### src/rtl/apb_master_ctrl.sv
// -----------------------------------------------------------------------------
// apb_master_ctrl
//
// Single-outstanding APB4 requester. Accepts one command on a valid/ready
// command channel, runs the APB setup/access sequence with a stable bus until
// the slave signals pready, then presents read data and error status on a
// valid/ready response channel. The next command is accepted only after the
// response handshake.
//
// Optional feature macro: APB_MASTER_TIMEOUT_EN
//   defined   : access-phase watchdog. If the slave has not raised pready
//               after TIMEOUT_CYCLES access cycles, the transfer is abandoned
//               and answered with rsp_err=1, rsp_rdata=0.
//   undefined : the access phase waits for pready indefinitely.
//
// Parameters
//   TIMEOUT_CYCLES  access cycles allowed before abort (2..65535)
//
// Ports
//   pclk, presetn          clock, asynchronous active-low reset
//   cmd_valid/cmd_ready    command handshake
//   cmd_write, cmd_addr, cmd_wdata, cmd_wstrb, cmd_prot   command payload
//   rsp_valid/rsp_ready    response handshake
//   rsp_rdata, rsp_err     response payload (rdata is 0 for writes)
//   psel, penable, pwrite, paddr, pprot, pwdata, pwstrb   APB request
//   pready, prdata, pslverr                               APB completion
// -----------------------------------------------------------------------------
module apb_master_ctrl #(
  parameter int unsigned TIMEOUT_CYCLES = 16
) (
  input  logic        pclk,
  input  logic        presetn,
  input  logic        cmd_valid,
  output logic        cmd_ready,
  input  logic        cmd_write,
  input  logic [15:0] cmd_addr,
  input  logic [31:0] cmd_wdata,
  input  logic [3:0]  cmd_wstrb,
  input  logic [2:0]  cmd_prot,
  output logic        rsp_valid,
  input  logic        rsp_ready,
  output logic [31:0] rsp_rdata,
  output logic        rsp_err,
  output logic        psel,
  output logic        penable,
  output logic        pwrite,
  output logic [15:0] paddr,
  output logic [2:0]  pprot,
  output logic [31:0] pwdata,
  output logic [3:0]  pwstrb,
  input  logic        pready,
  input  logic [31:0] prdata,
  input  logic        pslverr
);

  if (TIMEOUT_CYCLES < 2 || TIMEOUT_CYCLES > 65535) begin : g_bad_timeout
    $error("apb_master_ctrl: TIMEOUT_CYCLES must be within 2..65535");
  end

  typedef enum logic [1:0] {
    IDLE   = 2'd0,
    SETUP  = 2'd1,
    ACCESS = 2'd2,
    RESP   = 2'd3
  } state_t;

  state_t state;
  state_t state_next;
  logic   timeout_hit;

`ifdef APB_MASTER_TIMEOUT_EN
  localparam logic [15:0] TIMEOUT_LIMIT = 16'(TIMEOUT_CYCLES - 1);

  // Counts access cycles spent waiting; cleared while in SETUP so it reads
  // zero in the first access cycle.
  logic [15:0] wait_cnt;

  always_ff @(posedge pclk or negedge presetn) begin
    if (!presetn) begin
      wait_cnt <= '0;
    end else if (state == SETUP) begin
      wait_cnt <= '0;
    end else if (state == ACCESS && !pready) begin
      wait_cnt <= wait_cnt + 16'd1;
    end
  end

  // A pready arriving on the limit cycle still completes normally.
  assign timeout_hit = (state == ACCESS) && !pready && (wait_cnt == TIMEOUT_LIMIT);
`else
  assign timeout_hit = 1'b0;
`endif

  // State register
  always_ff @(posedge pclk or negedge presetn) begin
    if (!presetn) begin
      state <= IDLE;
    end else begin
      state <= state_next;
    end
  end

  // Next-state logic
  always_comb begin
    state_next = state;
    case (state)
      IDLE:    if (cmd_valid) state_next = SETUP;
      SETUP:   state_next = ACCESS;
      ACCESS:  if (pready || timeout_hit) state_next = RESP;
      RESP:    if (rsp_ready) state_next = IDLE;
      default: state_next = IDLE;
    endcase
  end

  // Control outputs decode directly from the state register.
  assign cmd_ready = (state == IDLE);
  assign psel      = (state == SETUP) || (state == ACCESS);
  assign penable   = (state == ACCESS);
  assign rsp_valid = (state == RESP);

  // Payload and response registers
  always_ff @(posedge pclk or negedge presetn) begin
    if (!presetn) begin
      pwrite    <= 1'b0;
      paddr     <= '0;
      pprot     <= '0;
      pwdata    <= '0;
      pwstrb    <= '0;
      rsp_rdata <= '0;
      rsp_err   <= 1'b0;
    end else begin
      if (state == IDLE && cmd_valid) begin
        pwrite <= cmd_write;
        paddr  <= cmd_addr;
        pprot  <= cmd_prot;
        pwdata <= cmd_wdata;
        // Reads must present an all-zero strobe on the bus.
        pwstrb <= cmd_write ? cmd_wstrb : 4'b0000;
      end
      if (state == ACCESS) begin
        if (pready) begin
          rsp_rdata <= pwrite ? 32'h0 : prdata;
          rsp_err   <= pslverr;
        end else if (timeout_hit) begin
          rsp_rdata <= 32'h0;
          rsp_err   <= 1'b1;
        end
      end
    end
  end

endmodule

### config.mk
export PLATFORM = ihp-sg13g2
export DESIGN_NAME = apb_master_ctrl
export DESIGN_NICKNAME = d
export VERILOG_FILES = /design/src/rtl/apb_master_ctrl.sv
export SDC_FILE = /design/constraint.sdc
export NUM_CORES = 1
export LEC_CHECK = 0
export BUFFER_PORTS_ARGS = -buffer_cell sg13g2_buf_2
export CAP_MARGIN = 20
export CORE_MARGIN = 20
export CORE_UTILIZATION = 47
export DETAILED_ROUTE_END_ITERATION = 12
export MAX_ROUTING_LAYER = Metal4
export PLACE_DENSITY = 0.79
export SLEW_MARGIN = 30
export SYNTH_ARGS = -nofsm -noshare
export SYNTH_HDL_FRONTEND = slang
export SYNTH_SLANG_ARGS = --single-unit
### constraint.sdc
create_clock -name pclk -period 1.6 [get_ports pclk]
set_clock_uncertainty 0.15 [all_clocks]
set_input_delay 0.08 -clock pclk [delete_from_list [all_inputs] [get_ports pclk]]
set_output_delay 0.08 -clock pclk [all_outputs]
set_load 0.005 [all_outputs]
== Yosys cells after proc, flatten, opt, wreduce, memory -nomap -nowiden ==
Index checks and enable logic that the tools add are counted.

* Bits in registers: 91
* Input bits: 94
* Output and inout port bits: 93

* Equality and inequality tests: 6
* Mux-type cells: 8
* Reduce and logical (&&, ||, !) cells: 5

{| class="wikitable"
|+ Operators by type and width
! cell !! count
|-
| 32-bit two-way mux || 2
|-
| 2-bit case mux with 4 select lines || 1
|-
| 2-bit two-way mux || 3
|-
| 2-bit == test (second input constant) || 2
|-
| 4-bit two-way mux || 1
|-
| 2-bit by 1-bit != test with 1-bit output (second input constant) || 2
|-
| 3-bit AND reduction || 1
|-
| 2-bit by 1-bit == test with 1-bit output (second input constant) || 1
|-
| 2-bit zero test || 1
|-
| 2-bit != test (second input constant) || 1
|-
| 2-bit AND reduction || 1
|-
| 1-bit logical AND || 1
|-
| 1-bit logical OR || 1
|-
| 1-bit two-way mux || 1
|}

== Logic depth before layout (Yosys ltp) ==
* Depth in word-level cells: 3
* Mapped depth: 5

== Worst setup path after synthesis ==
Ideal clock, no wire load.

* Path kind: reg-to-reg
* Start point: register state[0]
* End point: register paddr[0]
* Arrival: 0.716 ns
* Required time: 1.328 ns
* Setup slack: 0.613 ns
* Cell stages (with the launch flop): 6
* Path buffers: 2
* Period minus slack after synthesis: 0.987 ns
* Cells stage by stage: dfrbpq_1 -> nor2_2 -> nand2_2 -> buf_4 -> buf_8 -> mux2_1

* Word-level cells in the longest chain between the ends: 2

{| class="wikitable"
|+ Ends and longest elaborated chain
! element !! RTL line !! RTL
|-
| start, declared || 67 || <nowiki>state_t state;</nowiki>
|-
| start signal, assigned || 99 || <nowiki>state <= state_next;</nowiki>
|-
| 2-bit zero test || - ||
|-
| via cmd_ready || 34 || <nowiki>output logic cmd_ready,</nowiki>
|-
| 1-bit logical AND || 132 || <nowiki>if (state == IDLE && cmd_valid) begin</nowiki>
|-
| end signal, assigned || 134 || <nowiki>paddr <= cmd_addr;</nowiki>
|-
| end, declared || 47 || <nowiki>output logic [15:0] paddr,</nowiki>
|}

The timed path passes the listed nets, and every way through them passes these cells.
A chain may end at the register's enable or synchronous reset.

== Worst setup path after layout ==
* Start point: register state[0]
* End point: register rsp_rdata[3]

* Word-level cells in the longest chain between the ends: 2

{| class="wikitable"
|+ Ends and longest elaborated chain
! element !! RTL line !! RTL
|-
| 2-bit == test || 140 || <nowiki>if (state == ACCESS) begin</nowiki>
|-
| 2-bit AND reduction (no line) || - ||
|-
| end signal, assigned || 142 || <nowiki>rsp_rdata <= pwrite ? 32'h0 : prdata;</nowiki>
|-
| end, declared || 42 || <nowiki>output logic [31:0] rsp_rdata,</nowiki>
|}

No other way between the ends.

==> results.md <==
- CTS Buf Count: 17
- Via-to-Cell Ratio: approximately 5.4
- Status: finished with violations
- Syn Inst Count: approximately 280
- Clock slew at reported path FFs: about 30 ps
- Initial antenna violation count: 0
- Crit. End Element: register
- First-pass GRT wire length: roughly 27 mm
- Switching share of power: 0.227
- Area grow syn2layout: 56.6%
- Worst slew margin: 0.895
- Req. time, crit path: roughly 1700 ps
- Power Density: ~860 nW/um^2
- CP Launch Type: register
- Prevailing post-synth register cell: dfrbpq_1
- Vias: 3236
- Final Non-Filler Cells: ~600
- ANT cells: 0
- Mapped Area: ~6600 um^2
- Total die area: about 25000 um^2
- Finished Cell Area: between 10000 and 15000 um^2
- Placed insts: between 400 and 500
- Leakage: around 300 nW
- Clock sink total: 91
- Final nets: slightly below 700
- Placed cell area: between 8000 and 9000 um^2
- Max cap viols: 0
- Fmax: about 0.76 GHz
- Synth area leader: dfrbpq_1
- Synth top cells by count: dfrbpq_1 (91), mux2_1 (57), o21ai_1 (34), nand2_1 (33), nand2b_1 (32)
- Clk pwr share: 0.149
- CTS tree: built
- Register area share after synthesis: 0.672
- Antenna viol nets, final: 0
- Final period util: 0.820
- Clock Tree Buf Depth: 2
- Post-Syn Area per Cell: around 24 um^2
- Vias in the first global route: ~3500
- Drt pass-1 iters: 4
- Final Hold Vio Count: 0
- Routed wire per std cell: 30.5 um
- Most common cell in the netlist: dfrbpq_1
- Core area: 13400 um^2
- WP data arrival: approximately 1400 ps
- Pins over their fanout limit: 1
- Critical Setup Path Class: reg2reg
- Final setup viols: 0
- Final Critical Period: approximately 1300 ps
- IO Pins: ~190
- Largest net degree at the start of global routing: 17
- Final WL: approximately 18 mm
- Well-Tap Cells: 0
- Synthesis warning total: 1
- Least-Margin Pin Slew: about 260 ps
- Net Sw Power: a little over 0.002 W
- Tot Pwr: around 0.0089 W
- Starting Density: 0.493
- HP Class: in2reg
- Flops & latches, synth: 91
- Area contributors post-synth: dfrbpq_1 (67%), mux2_1 (16%), o21ai_1 (4.6%)
- Gate power share: 0.283
- Unique masters post-synth: 17
- # H-tree levels: 4
- Final setup TNS: 0 ps
- CTS resizes: 0
- Syn_nets: 369
- Ratio of cells with drive above 1 in the final layout: 0.353
- HPWL after detailed placement: 12.8 mm
- GP Congestion: slightly below 0.8
- Placement row count: 30
- Synth top area share: 0.672
- Violated checks: max-fanout violations
- Die W: 159 um
- Worst-Skew Late Latency: between 300 and 400 ps
- Total gr overflow: 0
- DRC viols: 0
- Clock Tree Root: buf_4
- VDD IR-drop max: between 15000 and 20000 uV
- Flop pwr share: 0.568
- Int Power: approximately 0.007 W
- Fin util: 0.773
- Die Height: about 160 um
- DRT iter0 DRCs: about 120
- Port bufs: 186
- Crit-path max FO: 7
- RSZ-0062 raised after global routing: false
- Count of pins over their slew limit: 0
- Global Route Usage Sum: 0.136
[cell usage in the layout (no fill, tap or decap), drive strengths merged]
cell,instances
nand2b,32
buf,243
and2,5
nor2,2
o21ai,34
nand3b,1
dfrbpq,91
nand2,34
mux2,57
dlygate4sd3,94
a21oi,1
inv,6
xor2,1
[power groups by stage]
stage	Sequential (W)	Clock [W]	Combinational [W]
after floorplan	0.00500	0	0.00106
after global placement	0.00503	0	0.00227
after detailed placement	0.00506	0	0.00233
after CTS	0.00504	0.00134	0.00250
after global routing	0.00514	0.00143	0.00273
final	0.00506	0.00133	0.00253
[critical path, cell delays in order, from the launching register on]
cell	delay [ps]
dfrbpq_1	230
nand3b_1	280
nand2_1	100
o21ai_1	50
dlygate4sd3_1	380
[logic make-up after synthesis]
logic type / share of synthesized area
AOI/OAI and AO/OA: 0.0479
DFF: 0.672
muxes: 0.156
buffers and inverters: 0.0290
xor gates and xnor gates: 0.00219
and+or+nand+nor: 0.0930
[registers in the layout, indices dropped and copies added, names as in the netlist]
register and cells:
pwdata 32, rsp_rdata 32, paddr 16, pwstrb 4, pprot 3, state 2
pwrite 1, rsp_err 1
[cell type report]
type                    count  area [um^2]
flip-flops and latches     91         4460
repair buffers            320         3530
fillers                   482         3050
multi-input cells         167         1980
clock buffers              17          392
clock inverters             5         27.2
inverters                   1         5.44
[what timing repair did]
action                    4_1_cts  5_1_grt
hold buffers                   94        0
hold endpoints to repair      105        0
setup buffers                   0        0
[metal layers]
metal   vias to the layer above  track usage  wire length [um]
Metal4                        0            0               186
Metal1                     1652            -                 -
Metal2                     1556        0.252             10100
Metal5                        -            -                 0
Metal3                       28        0.150              8020
[through the flow]
stage / setup slack (ps) / hold slack [ps]
floorplan: 613 / 4.20
global placement: 398 / 83.3
detailed placement: 327 / 81.3
CTS: 273 / 41.1
global route: 176 / 61.6
finish: 288 / 44.1
[path summary, 6_finish.rpt]
check                              start            end  slack (ps)  cells past startpoint
min                            cmd_valid       state[0]          40                      4
max                             state[0]   rsp_rdata[3]         290                      4
max in group asynchronous        presetn     pwdata[18]         650                      4
min reg2reg                rsp_rdata[18]  rsp_rdata[18]         140                      2
max reg2reg                     state[0]   rsp_rdata[3]         290                      4
min in group asynchronous        presetn      pwdata[1]         190                      2
Power figures use the tool's default switching activity.
